==> src/rtl/mac_regs_pkg7.sv <==
// Shared definitions for the MAC port APB register bank: register map,
// interrupt bit positions, default ID value and the APB slave FSM encoding.
package mac_regs_pkg7;

  localparam logic [7:0] ADDR_CTRL       = 8'h00;
  localparam logic [7:0] ADDR_STATUS     = 8'h04;
  localparam logic [7:0] ADDR_INT_STATUS = 8'h08;
  localparam logic [7:0] ADDR_INT_MASK   = 8'h0C;
  localparam logic [7:0] ADDR_CNT0       = 8'h10;
  localparam logic [7:0] ADDR_CNT1       = 8'h14;
  localparam logic [7:0] ADDR_CNT2       = 8'h18;
  localparam logic [7:0] ADDR_CNT3       = 8'h1C;
  localparam logic [7:0] ADDR_ID         = 8'h20;

  localparam int NUM_CNT  = 4;
  localparam int INT_CNT0 = 0;
  localparam int INT_CNT1 = 1;
  localparam int INT_CNT2 = 2;
  localparam int INT_CNT3 = 3;

  localparam logic [31:0] ID_VALUE_DEFAULT = 32'h4D41_4301;

  typedef enum logic [1:0] {
    ST_IDLE,
    ST_SETUP,
    ST_ACCESS
  } apb_state_e;

endpackage

==> src/rtl/sat_counter7.sv <==
// Saturating event counter with clear-on-read; sat_pulse flags every event
// that leaves the counter at its maximum value.
module sat_counter7 #(
  parameter int CNT_W = 16
) (
  input  logic             clk,
  input  logic             rst,
  input  logic             inc,
  input  logic             clr,
  output logic [CNT_W-1:0] value,
  output logic             sat_pulse
);

  localparam logic [CNT_W-1:0] MAX = '1;

  logic [CNT_W-1:0] value_q, value_d;

  // NOTE: every output of an always_comb gets a default first, so no path can infer a latch.
  always_comb begin
    value_d = value_q;
    if (clr) begin
      // An event landing on the clearing read is counted, not lost.
      value_d = inc ? CNT_W'(1) : '0;
    end else if (inc && (value_q != MAX)) begin
      value_d = value_q + CNT_W'(1);
    end
  end

  // NOTE: sequential state uses non-blocking assignments only.
  always_ff @(posedge clk) begin
    if (rst) value_q <= '0;
    else     value_q <= value_d;
  end

  assign value     = value_q;
  assign sat_pulse = inc && (value_d == MAX);

endmodule

==> src/rtl/mac_apb_stat_regs7.sv <==
// APB slave register bank for one MAC port: control/status, four saturating
// clear-on-read event counters, masked interrupt and programmable wait states.
module mac_apb_stat_regs7
  import mac_regs_pkg7::*;
#(
  parameter int unsigned WAIT_STATES = 2,
  parameter int unsigned CNT_W       = 16,
  parameter logic [31:0] ID_VALUE    = ID_VALUE_DEFAULT
) (
  input  logic        pclk7,
  input  logic        preset7,
  input  logic        psel7,
  input  logic        penable7,
  input  logic        pwrite7,
  input  logic [7:0]  paddr7,
  input  logic [31:0] pwdata7,
  output logic [31:0] prdata7,
  output logic        pready7,
  input  logic [3:0]  ev7,
  input  logic        link_up7,
  output logic [7:0]  ctrl7,
  output logic        irq7
);

  localparam logic [2:0] WS = 3'(WAIT_STATES);

  apb_state_e state_q, state_d;
  logic [2:0] wcnt_q, wcnt_d;
  logic       access_cyc;
  logic       wr_en, rd_en;
  logic [7:0] waddr;

  logic [7:0] ctrl_q, ctrl_d;
  logic [3:0] int_status_q, int_status_d;
  logic [3:0] int_mask_q, int_mask_d;
  logic       irq_q;
  logic [3:0] w1c;
  logic [31:0] rdata;

  logic [CNT_W-1:0] cnt_val [NUM_CNT];
  logic [31:0]      cnt_ext [NUM_CNT];
  logic [3:0]       cnt_clr;
  logic [3:0]       sat_pulse;

  logic unused_bits;
  assign unused_bits = ^{pwdata7[31:8], paddr7[1:0]};

  // The first access cycle is seen while the FSM is still in SETUP, which keeps
  // WAIT_STATES=0 a two-cycle transfer.
  assign access_cyc = psel7 && penable7 && (state_q != ST_IDLE);
  assign pready7    = access_cyc && (wcnt_q == WS);
  assign wr_en      = pready7 && pwrite7;
  assign rd_en      = pready7 && !pwrite7;
  assign waddr      = {paddr7[7:2], 2'b00};

  always_comb begin
    state_d = state_q;
    wcnt_d  = wcnt_q;
    case (state_q)
      ST_IDLE: begin
        wcnt_d = '0;
        if (psel7 && !penable7) state_d = ST_SETUP;
      end
      ST_SETUP, ST_ACCESS: begin
        if (!psel7) begin
          state_d = ST_IDLE;
          wcnt_d  = '0;
        end else if (penable7) begin
          if (pready7) begin
            state_d = ST_IDLE;
            wcnt_d  = '0;
          end else begin
            state_d = ST_ACCESS;
            wcnt_d  = wcnt_q + 3'd1;
          end
        end else begin
          state_d = ST_SETUP;
          wcnt_d  = '0;
        end
      end
      default: begin
        state_d = ST_IDLE;
        wcnt_d  = '0;
      end
    endcase
  end

  for (genvar k = 0; k < NUM_CNT; k++) begin : g_cnt
    localparam logic [7:0] CNT_ADDR = ADDR_CNT0 + 8'(4 * k);

    assign cnt_clr[k] = rd_en && (waddr == CNT_ADDR);
    assign cnt_ext[k] = 32'(cnt_val[k]);

    sat_counter7 #(.CNT_W(CNT_W)) u_cnt (
      .clk       (pclk7),
      .rst       (preset7),
      .inc       (ev7[k]),
      .clr       (cnt_clr[k]),
      .value     (cnt_val[k]),
      .sat_pulse (sat_pulse[k])
    );
  end

  always_comb begin
    ctrl_d     = ctrl_q;
    int_mask_d = int_mask_q;
    w1c        = '0;
    if (wr_en) begin
      case (waddr)
        ADDR_CTRL:       ctrl_d     = pwdata7[7:0];
        ADDR_INT_STATUS: w1c        = pwdata7[3:0];
        ADDR_INT_MASK:   int_mask_d = pwdata7[3:0];
        default:         ;
      endcase
    end
    // A saturation event in the W1C cycle wins over the clear.
    int_status_d = (int_status_q & ~w1c) | sat_pulse;
  end

  always_comb begin
    rdata = '0;
    case (waddr)
      ADDR_CTRL:       rdata = {24'b0, ctrl_q};
      ADDR_STATUS:     rdata = {31'b0, link_up7};
      ADDR_INT_STATUS: rdata = {28'b0, int_status_q};
      ADDR_INT_MASK:   rdata = {28'b0, int_mask_q};
      ADDR_CNT0:       rdata = cnt_ext[INT_CNT0];
      ADDR_CNT1:       rdata = cnt_ext[INT_CNT1];
      ADDR_CNT2:       rdata = cnt_ext[INT_CNT2];
      ADDR_CNT3:       rdata = cnt_ext[INT_CNT3];
      ADDR_ID:         rdata = ID_VALUE;
      default:         rdata = '0;
    endcase
  end

  assign prdata7 = pready7 ? rdata : '0;

  always_ff @(posedge pclk7) begin
    if (preset7) begin
      state_q      <= ST_IDLE;
      wcnt_q       <= '0;
      ctrl_q       <= '0;
      int_status_q <= '0;
      int_mask_q   <= '0;
      irq_q        <= 1'b0;
    end else begin
      state_q      <= state_d;
      wcnt_q       <= wcnt_d;
      ctrl_q       <= ctrl_d;
      int_status_q <= int_status_d;
      int_mask_q   <= int_mask_d;
      irq_q        <= |(int_status_q & int_mask_q);
    end
  end

  assign ctrl7 = ctrl_q;
  assign irq7  = irq_q;

endmodule

==> config.mk <==
export PLATFORM = asap7
export DESIGN_NAME = mac_apb_stat_regs7
export DESIGN_NICKNAME = d
export VERILOG_FILES = /design/src/rtl/mac_regs_pkg7.sv /design/src/rtl/sat_counter7.sv /design/src/rtl/mac_apb_stat_regs7.sv
export SDC_FILE = /design/constraint.sdc
export NUM_CORES = 1
export LEC_CHECK = 0
export BUFFER_PORTS_ARGS = -buffer_cell BUFx2_ASAP7_75t_R
export CORE_ASPECT_RATIO = 0.7
export CORE_MARGIN = 0.5
export CORE_UTILIZATION = 35
export CORNER = TC
export CTS_BUF_LIST = BUFx16f_ASAP7_75t_R
export CTS_CLUSTER_DIAMETER = 25
export CTS_CLUSTER_SIZE = 28
export DETAILED_ROUTE_END_ITERATION = 8
export HOLD_SLACK_MARGIN = 5.0
export PLACE_DENSITY = 0.51
export SYNTH_ARGS = -nofsm -noshare
export SYNTH_HDL_FRONTEND = slang
export SYNTH_SLANG_ARGS = --single-unit
==> constraint.sdc <==
# times in ps, capacitances in fF
create_clock -name pclk7 -period 405 [get_ports pclk7]
set_clock_uncertainty 10 [all_clocks]
set_input_delay 60.75 -clock pclk7 [delete_from_list [all_inputs] [get_ports pclk7]]
set_output_delay 60.75 -clock pclk7 [all_outputs]
set_load 5 [all_outputs]
==> results.rst, run 1 <==
.. list-table::
   :header-rows: 1

   * - Metric
     - Value
   * - Unique cell type count in the Yosys netlist
     - 37
   * - Worst Tran Pin Value
     - about 87 ps
   * - Arrival time of the worst setup path
     - 325 ps
   * - Area grow syn2layout
     - 14.93%
   * - Worst endpoint required time
     - 334 ps
   * - Mapped Area
     - 74.04 µm²
   * - Placement-stage cell area
     - 80.83 µm²
   * - Overall Global Routing Usage
     - 9.163%
   * - CTS Hold Bufs
     - 0
   * - RSZ-0062 raised after global routing
     - no
   * - Placed cell count
     - 724
   * - Clock tree from TritonCTS
     - done
   * - I/O pins
     - 92
   * - Clock-pin slew of the registers on the worst-case setup and hold paths
     - 12 ps
   * - Total setup violations reported at the end of the flow
     - 0
   * - Largest fanout on the critical path
     - 12
   * - Worst hold start
     - psel7
   * - Post-detail-place hpwl
     - 1422 µm
   * - Seq cells post-synth
     - 86
   * - Final routed wire length divided by cell count
     - roughly 2.4 µm
   * - Syn Inst Count
     - 578
   * - Antenna fix cells
     - 0
   * - Fraction of final layout cells sized beyond drive strength 1
     - about two fifths
   * - Number of violations of the max-capacitance limit
     - 0
   * - Power after layout
     - 613.9 µW
   * - Commonest non-fill, non-tap cell in the layout
     - DFFHQNx1
   * - Final-stage net count
     - 698
   * - Count of input and output buffers
     - 55
   * - Clock sink count
     - 86
   * - Count of vias placed by the detailed router
     - between 5,000 and 6,000
   * - Cell depth of the worst hold path
     - 2
   * - Crit Reg-Reg Startpoint
     - state_q[0]
   * - Fin cells
     - 741
   * - Final instance area
     - 85.09 µm²
   * - Synthesized area per cell
     - between 0.1 and 0.15 µm²
   * - Overall routed net length
     - approximately 1800 µm
   * - Accumulated negative setup slack
     - 0 ps
   * - Number of failing hold endpoints at the final stage
     - 0
   * - Die height
     - 13.17 µm
   * - Clock insertion delay at the later pin of the skew report
     - between 50 and 60 ps
   * - Number of global-route vias before repair
     - 5,162
   * - Die Outline Area
     - 242.1 µm²
   * - Timing startpoint of the critical path
     - paddr7[6]
   * - Die span in x
     - 18.38 µm
   * - Root cell of the clock tree
     - BUFx16f
   * - Fill cell total of the finished layout
     - about 990
   * - Hold Slack
     - 23.95 ps
   * - Shortest clock period the worst path allows after layout
     - 396.2 ps
   * - Total power per unit cell area
     - 7214 mW/mm²
   * - R2r worst-path depth
     - 8
   * - Sequential-to-total area share from yosys stat
     - 33.87%
   * - IR drop worst, VDD
     - 0.002783 V
   * - Length of the first detailed-routing pass in iterations
     - 4
   * - Starting density of the core
     - 35.95%
   * - Row Count
     - 44
   * - Category of the worst setup path launch point
     - input port
   * - Starting DRT DRC Count
     - 147
   * - Max H-tree Level
     - 3
   * - Worst slew margin relative to its limit
     - ~73%
   * - Count of yosys warnings during synthesis
     - 1
   * - Startpoint-to-endpoint class of the critical path
     - input port to primary output
   * - Ratio of final minimum period to clock period
     - 97.84%
   * - Pin count of the biggest net entering global routing
     - 20
   * - Type of the most critical hold path
     - input port to flop
   * - RePlAce Congestion
     - 0.5696
   * - Avg Vias per Cell
     - 7.695
   * - Core ar.
     - 205.9 µm²
   * - Max Fclk
     - between 2 and 3 GHz
   * - Outcome
     - finished clean
   * - First-pass GRT wire length
     - 2777 µm
   * - Buffer levels on the longest clock path
     - 2
   * - Number of slew-limit violations in the final report
     - 0
   * - Remaining DRCs
     - 0
   * - Worst reg-to-reg setup slack
     - 43 ps
   * - Most used cells in the layout excluding fill and tap cells
     - DFFHQNx1 (86), BUFx2 (55), INVx1 (50)
   * - Capturing element type of the critical path
     - primary output
   * - Overflow after GRT
     - 0
   * - Leak Pwr
     - 0.08347 µW
   * - Routed Antenna Nets
     - 0
   * - TritonCTS buffer count
     - 9
==> cell type report <==
| cell class | count | area [µm²] | area share (%) |
|---|---|---|---|
| multi-input combinational | 402 | 43.59 | 51.23 |
| tap | 88 | 2.566 | 3.016 |
| sequential | 86 | 25.08 | 29.47 |
| timing repair buffer | 91 | 7.217 | 8.482 |
| tie | 10 | 0.4374 | 0.5141 |
| clock buffer | 12 | 3.849 | 4.524 |
| clock inverter | 4 | 0.2479 | 0.2913 |
| inverter | 48 | 2.100 | 2.467 |
==> metrics by stage <==
step           setup slack, ps  util, %
2_1_floorplan            32.89        -
3_3_place_gp             4.360    39.25
3_5_place_dp             2.668    39.25
4_1_cts                  8.017    41.31
5_1_grt                  2.410    41.32
6_report                 8.756    41.32
==> cell families (layout without fill, tap and decap cells) <==
group | after synthesis | in the layout | synth area share (%)
buffers and inverters | 89 | 155 | 7.208
AOI/OAI and AO/OA | 113 | 113 | 19.40
other | 1 | 10 | 0.05908
xor gates and xnor gates | 32 | 32 | 6.932
DFF | 86 | 86 | 33.87
and+or+nand+nor | 257 | 257 | 32.53
==> sequential cells by signal (all words and copies together) (netlist names) <==
name,count
ctrl7,8
g_cnt.u_cnt.value,64
int_mask_q,4
int_status_q,4
irq7,1
state_q,2
wcnt_q,3
==> what timing repair did <==
item | in CTS | in global routing
setup endpoints to repair | 16 | 2
pin swaps | 1 | 0
setup buffers | 1 | 0
gates resized for setup | 3 | 1
==> path summary, 6_finish.rpt <==
| kind | end |
|---|---|
| max reg2reg | int_status_q[2] |
| min | state_q[0] |
| min reg2reg | g_cnt[1].u_cnt.value[15] |
| max | prdata7[1] |
==> worst max-delay path, stage by stage <==
cell    delay [ps]
BUFx2           15
OR2x2           30
OR2x2           32
OR4x1           59
BUFx4f          37
OA22x2          28
AND3x1          19
NOR2x1          11
BUFx2           29
==> layer usage <==
| metal | up-vias | GRT usage [%] | wire length [µm] |
|---|---|---|---|
| M1 | 2190 | - | - |
| M7 | - | 0 | 0 |
| M3 | 306 | 16.38 | 802 |
| M2 | 3155 | 24.20 | 824 |
| M4 | 51 | 2.085 | 131 |
| M6 | 0 | 0 | 0 |
| M5 | 0 | 1.999 | 39 |
==> synth_stat cells (all sizes together) <==
library cell | instances | share of area (%)
OAI21 | 11 | 1.7
OA22 | 13 | 2.6
XOR2 | 18 | 3.9
OR2 | 14 | 1.7
AO22 | 2 | 0.37
INV | 48 | 2.8
DFFHQN | 86 | 34
BUF | 41 | 4.4
AO31 | 1 | 0.32
OR5 | 10 | 1.6
AND3 | 37 | 4.4
AND4 | 12 | 1.7
AOI22 | 1 | 0.20
NAND3 | 1 | 0.22
OA211 | 21 | 3.3
AO32 | 1 | 0.16
AND2 | 40 | 4.9
TIELO | 1 | 0.059
AOI21 | 13 | 2.0
XNOR2 | 14 | 3.0
NAND2 | 27 | 3.2
AND5 | 4 | 0.63
OR3 | 49 | 5.8
OA222 | 14 | 3.3
AOI211 | 5 | 1.2
NOR2 | 31 | 3.7
OAI22 | 2 | 0.39
OR4 | 26 | 3.6
AO21 | 10 | 1.2
OA21 | 19 | 2.6
NOR3 | 6 | 1.3
==> power by group <==
| part | internal, µW | leakage (µW) | switching (µW) | total (µW) |
|---|---|---|---|---|
| Combinational | 17.2 | 0.0582 | 23.6 | 40.8 |
| Clock | 205 | 0.00637 | 109 | 314 |
| Sequential | 257 | 0.0189 | 1.70 | 259 |
| Total | 480 | 0.0835 | 134 | 614 |
Note: power is estimated with default switching activity, not from simulation.
==> run 2: changes to the inputs <==
--- a/config.mk
+++ b/config.mk
@@ -8,14 +8,16 @@
 export BUFFER_PORTS_ARGS = -buffer_cell BUFx2_ASAP7_75t_R
 export CORE_ASPECT_RATIO = 0.7
 export CORE_MARGIN = 0.5
-export CORE_UTILIZATION = 35
+export CORE_UTILIZATION = 58
 export CORNER = TC
 export CTS_BUF_LIST = BUFx16f_ASAP7_75t_R
 export CTS_CLUSTER_DIAMETER = 25
 export CTS_CLUSTER_SIZE = 28
 export DETAILED_ROUTE_END_ITERATION = 8
+export GPL_ROUTABILITY_DRIVEN = 0
+export GPL_TIMING_DRIVEN = 0
 export HOLD_SLACK_MARGIN = 5.0
-export PLACE_DENSITY = 0.51
+export PLACE_DENSITY = 0.79
 export SYNTH_ARGS = -nofsm -noshare
 export SYNTH_HDL_FRONTEND = slang
 export SYNTH_SLANG_ARGS = --single-unit
==> run 2 against run 1 <==
Net effect:
- clock-buffer cell count unchanged
- fmax fell by 0.46%
- global-route usage grew 4.2 points
- combinational power shrank 3%
- non-clock buffer count grew 9
- sequential power barely moved
- design area rose by 0.29%
- routed wire length shrank 7.7%
- via count increased by 3.7%
==> results.rst, run 2 (synthesized netlist as in run 1, its figures left out) <==
.. list-table::
   :header-rows: 1

   * - Metric
     - Value
   * - Clock insertion delay at the later pin of the skew report
     - 49 ps (-2 ps)
   * - Starting density of the core
     - 59.98% (+24 points)
   * - Startpoint-to-endpoint class of the critical path
     - input port to primary output
   * - Total setup violations reported at the end of the flow
     - 0 (unchanged)
   * - Clock-pin slew of the registers on the worst-case setup and hold paths
     - 12 ps (about the same)
   * - Routed Antenna Nets
     - 0 (unchanged)
   * - Commonest non-fill, non-tap cell in the layout
     - DFFHQNx1
   * - Fill cell total of the finished layout
     - 630 (-36%)
   * - Largest fanout on the critical path
     - 10 (-2)
   * - Antenna fix cells
     - 0 (unchanged)
   * - Number of violations of the max-capacitance limit
     - 0 (unchanged)
   * - Max Fclk
     - 2.512 GHz (-0.46%)
   * - Number of slew-limit violations in the final report
     - 0 (unchanged)
   * - M4 wirelength from detailed routing
     - 221 µm (+69%)
   * - Length of the first detailed-routing pass in iterations
     - 4 (unchanged)
   * - Fin cells
     - 730 (-1.5%)
   * - Shortest clock period the worst path allows after layout
     - 398.1 ps (+1.821 ps)
   * - Number of failing hold endpoints at the final stage
     - 0 (unchanged)
   * - Buffer levels on the longest clock path
     - 2 (unchanged)
   * - Overflow after GRT
     - 0 (unchanged)
   * - I/O pins
     - 92 (unchanged)
   * - Max H-tree Level
     - 3 (unchanged)
   * - Accumulated negative setup slack
     - 0 ps (unchanged)
   * - Ratio of final minimum period to clock period
     - 98.29% (+0.45 points)
   * - Multi-input combinational cell area
     - 43.59 µm² (unchanged)
   * - Category of the worst setup path launch point
     - input port
   * - Starting DRT DRC Count
     - 185 (+26%)
   * - Avg Vias per Cell
     - 8.099 (+5.2%)
   * - Final routed wire length divided by cell count
     - 2.273 µm (-6.3%)
   * - Fraction of final layout cells sized beyond drive strength 1
     - 41.24% (+0.96 points)
   * - Flip-flop count of the largest register after layout
     - 64 (unchanged)
   * - Number of global-route vias before repair
     - 5,017 (-2.8%)
   * - CTS Hold Bufs
     - 0 (unchanged)
   * - Placed cell count
     - 709 (-2.1%)
   * - Core ar.
     - 123.4 µm² (-40%)
   * - Remaining DRCs
     - 0 (unchanged)
   * - Final-stage net count
     - 707 (+1.3%)
   * - IR drop worst, VDD
     - 0.003153 V (+13%)
   * - Type of the most critical hold path
     - input port to flop
   * - Total power per unit cell area
     - 7273 mW/mm² (+0.81%)
   * - Capturing element type of the critical path
     - primary output
   * - Die Outline Area
     - 151.6 µm² (-37%)
   * - Root cell of the clock tree
     - BUFx16f
   * - Worst Tran Pin Value
     - 80.46 ps (-6.321 ps)
   * - RSZ-0062 raised after global routing
     - no
   * - Worst slew margin relative to its limit
     - 74.86% (+2.0 points)
   * - First-pass GRT wire length
     - 2541 µm (-8.5%)
   * - Overall routed net length
     - 1659 µm (-7.7%)
   * - Row Count
     - 34 (-23%)
   * - Clock sink count
     - 86 (unchanged)
   * - Arrival time of the worst setup path
     - 327 ps (+2 ps)
   * - M3 WL
     - 740 µm (-7.7%)
   * - Worst endpoint required time
     - 334 ps (about the same)
   * - Die span in x
     - 14.50 µm (-21%)
   * - Clock tree from TritonCTS
     - done
   * - Sequential Area
     - 25.08 µm² (unchanged)
   * - Outcome
     - finished clean
   * - Count of input and output buffers
     - 54 (-1.8%)
   * - Area grow syn2layout
     - 15.26%
   * - TritonCTS buffer count
     - 9 (unchanged)
   * - Count of vias placed by the detailed router
     - 5,912 (+3.7%)
   * - Leak Pwr
     - 0.08478 µW (+1.6%)
   * - Die height
     - 10.45 µm (-21%)
   * - Overall Global Routing Usage
     - 13.34% (+4.2 points)
   * - Post-route M2 wirelength
     - 668 µm (-19%)
   * - Hold Slack
     - 24.34 ps (+0.3874 ps)
   * - Pin count of the biggest net entering global routing
     - 16 (-20%)
   * - Most used cells in the layout excluding fill and tap cells
     - DFFHQNx1 (86), BUFx2 (77), INVx1 (49), OR3x1 (49), AND2x2 (38)
   * - Post-detail-place hpwl
     - 1272 µm (-11%)
[run 2: cell count changes in the layout (fill, tap and decap cells not counted)]
cell / delta
OR5x1: +1
INVx1: -1
BUFx5: -1
INVx5: +2
INVx2: -1
BUFx6f: +5
BUFx3: -17
BUFx2: +22
OR4x1: -1
OR5x2: -1
OR4x2: +1
[run 2: cell type report]
cell class	count	share of cell area, %
inverters	48	2.460
multi-input cells	402	51.08
clock buffers	12	4.511
tie cells	10	0.5126
plain buffers	41	3.981
repair buffers	59	5.331
flip-flops and latches	86	29.39
clock inverters	4	0.4100
well taps	68	2.324
[run 2: worst paths after layout]
kind	startpoint	to	slack (ps)	cells after the start
max reg2reg	g_cnt[3].u_cnt.value[0]	int_status_q[3]	12	7
min	psel7	state_q[0]	24	2
max	paddr7[6]	prdata7[10]	7	9
min reg2reg	g_cnt[1].u_cnt.value[15]	g_cnt[1].u_cnt.value[15]	51	1
[run 2: repair_timing]
item / 4_1_cts / 5_1_grt
setup buffers: 2 / 2
resized for setup: 10 / 10
gates cloned: 1 / 0
endpoints found under the setup margin: 12 / 12
[run 2: layer usage]
metal | global-route usage, % | part of all wire (%) | vias up
M7 | 0 | 0 | -
M6 | 0 | 0 | 0
M5 | 2.494 | 1.7 | 0
M4 | 3.413 | 13 | 52
M3 | 23.73 | 45 | 527
M2 | 35.75 | 40 | 3125
M1 | - | - | 2208
[run 2: per-stage QoR]
step	setup slack [ps]	instance area (µm²)	total power [µW]	util (%)
after global placement	-0.5957	80.35	306.1	65.10
after global routing	2.081	85.34	631.9	69.14
after CTS	0.02559	85.00	622.0	68.86
after floorplan	32.89	74.43	297.0	-
after detailed placement	0.01460	80.35	306.5	65.10
final	6.935	85.34	620.7	69.14
[run 2: worst max-delay path, cell delays in order]
cell,delay [ps]
BUFx2,15
OR2x2,31
OR5x1,49
BUFx2,33
BUFx2,38
OA222x2,38
OA21x2,19
NOR2x1,11
BUFx2,28
[run 2: where the power goes]
part / internal (µW) / switching, µW
combinational: 17.6 / 22.0
clock: 208 / 112
sequential: 257 / 3.79
==> run 3: changes to the inputs <==
==> constraint.sdc (replaced) <==
# times in ps, capacitances in fF
create_clock -name pclk7 -period 405 [get_ports pclk7]
set_clock_uncertainty 10 [all_clocks]
set_input_delay 40.5 -clock pclk7 [delete_from_list [all_inputs] [get_ports pclk7]]
set_output_delay 40.5 -clock pclk7 [all_outputs]
set_load 5 [all_outputs]
==> run 3 against run 2 <==
Net effect:
- sequential power is essentially flat
- critical endpoint is now int_status_q[3]
- non-clock buffer count is 5 lower
- critical path depth fell by 2
- via count shrank 2.4%
- sequential cell count unchanged
- largest cell class unchanged
- design area fell by 0.91%
- cell count fell by 0.68%
- clock power about the same
- core utilization decreased by 0.63 points
- fmax increased by 1.2%
- register-to-register slack is essentially flat
- combinational power barely moved
==> results.rst, run 3 (synthesized netlist as in run 1, its figures left out) <==
.. list-table::
   :header-rows: 1

   * - Metric
     - Value
   * - Number of slew-limit violations in the final report
     - 0 (unchanged)
   * - Startpoint-to-endpoint class of the critical path
     - flop to flop
   * - Clock tree from TritonCTS
     - done
   * - Row Count
     - 34 (unchanged)
   * - Remaining DRCs
     - 0 (unchanged)
   * - Final routed wire length divided by cell count
     - 2.286 µm (+0.57%)
   * - Worst slew margin relative to its limit
     - 74.65% (-0.20 points)
   * - Antenna fix cells
     - 0 (unchanged)
   * - First-pass GRT wire length
     - 2531 µm (-0.39%)
   * - Total setup violations reported at the end of the flow
     - 0 (unchanged)
   * - Max H-tree Level
     - 3 (unchanged)
   * - Clock sink count
     - 86 (unchanged)
   * - Number of setup buffers added after CTS
     - 0 (-2)
   * - M4 wirelength from detailed routing
     - 214 µm (-3.2%)
   * - Pin count of the biggest net entering global routing
     - 17 (+1)
   * - Most used cells in the layout excluding fill and tap cells
     - BUFx2 (89), DFFHQNx1 (86), INVx1 (49), OR3x1 (49), AND2x2 (38)
   * - Post-detail-place hpwl
     - 1272 µm (unchanged)
   * - Area grow syn2layout
     - 14.22%
   * - Number of violations of the max-capacitance limit
     - 0 (unchanged)
   * - Ratio of final minimum period to clock period
     - 97.13% (-1.2 points)
   * - Largest fanout on the critical path
     - 5 (-5)
   * - Clock-pin slew of the registers on the worst-case setup and hold paths
     - 12 ps (about the same)
   * - TritonCTS buffer count
     - 9 (unchanged)
   * - Commonest non-fill, non-tap cell in the layout
     - BUFx2
   * - Routed Antenna Nets
     - 0 (unchanged)
   * - Overflow after GRT
     - 0 (unchanged)
   * - Die height
     - 10.45 µm (unchanged)
   * - Starting DRT DRC Count
     - 188 (+1.6%)
   * - RSZ-0062 raised after global routing
     - no
   * - Type of the most critical hold path
     - input port to flop
   * - Outcome
     - finished clean
   * - IR drop worst, VDD
     - 0.003157 V (+0.11%)
   * - Number of failing hold endpoints at the final stage
     - 0 (unchanged)
   * - Count of input and output buffers
     - 54 (unchanged)
   * - Fill cell total of the finished layout
     - 635 (+0.79%)
   * - Number of global-route vias before repair
     - 5,013 (-0.080%)
   * - Accumulated negative setup slack
     - 0 ps (unchanged)
   * - Overall Global Routing Usage
     - 13.29% (-0.047 points)
   * - Worst endpoint required time
     - 430 ps (+95 ps)
   * - Capturing element type of the critical path
     - flop
   * - Total power per unit cell area
     - 7346 mW/mm² (+1.0%)
   * - Uppermost signal routing layer after detailed routing
     - M5
   * - Count of vias placed by the detailed router
     - 5,772 (-2.4%)
   * - M3 WL
     - 730 µm (-1.4%)
   * - Worst Tran Pin Value
     - 81.11 ps (+0.6518 ps)
   * - Avg Vias per Cell
     - 7.961 (-1.7%)
   * - Fraction of final layout cells sized beyond drive strength 1
     - 40.64% (-0.60 points)
   * - Max Fclk
     - 2.542 GHz (+1.2%)
   * - Length of the first detailed-routing pass in iterations
     - 4 (unchanged)
   * - Hold Slack
     - 8.394 ps (-15.94 ps)
   * - Post-route M2 wirelength
     - 675 µm (+1.0%)
   * - Category of the worst setup path launch point
     - flop
   * - Overall routed net length
     - 1657 µm (-0.12%)
   * - Flip-flop count of the largest register after layout
     - 64 (unchanged)
   * - I/O pins
     - 92 (unchanged)
   * - Buffer levels on the longest clock path
     - 2 (unchanged)
   * - Leak Pwr
     - 0.08237 µW (-2.8%)
   * - Root cell of the clock tree
     - BUFx16f
   * - Arrival time of the worst setup path
     - 418 ps (+91 ps)
   * - Starting density of the core
     - 59.98% (unchanged)
   * - Core ar.
     - 123.4 µm² (unchanged)
   * - Clock insertion delay at the later pin of the skew report
     - 49 ps (about the same)
   * - Die Outline Area
     - 151.6 µm² (unchanged)
   * - Die span in x
     - 14.50 µm (unchanged)
   * - Shortest clock period the worst path allows after layout
     - 393.4 ps (-4.670 ps)
   * - Final-stage net count
     - 702 (-0.71%)
[run 3: changes by cell type in the layout (fill, tap and decap cells not counted)]
cell    change
BUFx3      -14
BUFx2      +12
BUFx6f      -2
BUFx4f      -1
OR4x1       +1
OR4x2       -1
[run 3: worst max-delay path: stages (launching register included)]
cell and delay, ps:
DFFHQNx1 71, OR3x1 44, OR5x1 62, OR4x1 51, XOR2x2 41, AND4x1 30
AND5x1 45, AO31x2 24
[run 3: cell type report]
| type | instances | area (µm²) | share of cell area, % |
|---|---|---|---|
| Inverter | 48 | 2.100 | 2.483 |
| Clock buffer | 12 | 3.849 | 4.552 |
| Tap cell | 68 | 1.983 | 2.345 |
| Buffer | 40 | 3.178 | 3.759 |
| Tie cell | 10 | 0.4374 | 0.5172 |
| Clock inverter | 4 | 0.3499 | 0.4138 |
| Multi-Input combinational cell | 402 | 43.58 | 51.53 |
| Timing Repair Buffer | 55 | 4.010 | 4.741 |
| Sequential cell | 86 | 25.08 | 29.66 |
[run 3: final timing paths]
check	start	end	slack (ps)	depth (start not counted)
setup reg to reg	g_cnt[3].u_cnt.value[0]	int_status_q[3]	12	7
setup / recovery	g_cnt[3].u_cnt.value[0]	int_status_q[3]	12	7
hold / removal	penable7	state_q[0]	8	3
hold reg to reg	g_cnt[1].u_cnt.value[15]	g_cnt[1].u_cnt.value[15]	51	1
[run 3: repair_timing]
item / in CTS / in global routing
gates resized for setup: 1 / 0
hold buffers: 1 / 0
endpoints found under the hold margin: 1 / 0
setup endpoints to repair: 10 / 0
[run 3: metal layers]
layer | track usage, % | up-vias
M1 | - | 2198
M2 | 35.63 | 3061
M3 | 23.24 | 465
M4 | 3.413 | 48
M5 | 3.021 | 0
M6 | 0 | 0
M7 | 0 | -
[run 3: power breakdown]
| group | leakage [µW] | switching, µW | internal [µW] |
|---|---|---|---|
| Sequential | 0.0189 | 3.82 | 257 |
| Clock | 0.00655 | 113 | 208 |
| Combinational | 0.0570 | 22.1 | 17.5 |
[run 3: metrics by stage]
stage | worst slack [ps] | instances | util (%) | power [µW] | area (µm²)
after floorplan | 32.89 | 587 | - | 297.0 | 74.43
after global placement | 15.11 | 709 | 65.10 | 306.1 | 80.35
after detailed placement | 12.91 | 709 | 65.10 | 306.5 | 80.35
after CTS | 14.50 | 725 | 68.51 | 621.9 | 84.56
after global routing | 1.985 | 725 | 68.51 | 631.8 | 84.56
final | 11.60 | 725 | 68.51 | 621.2 | 84.56
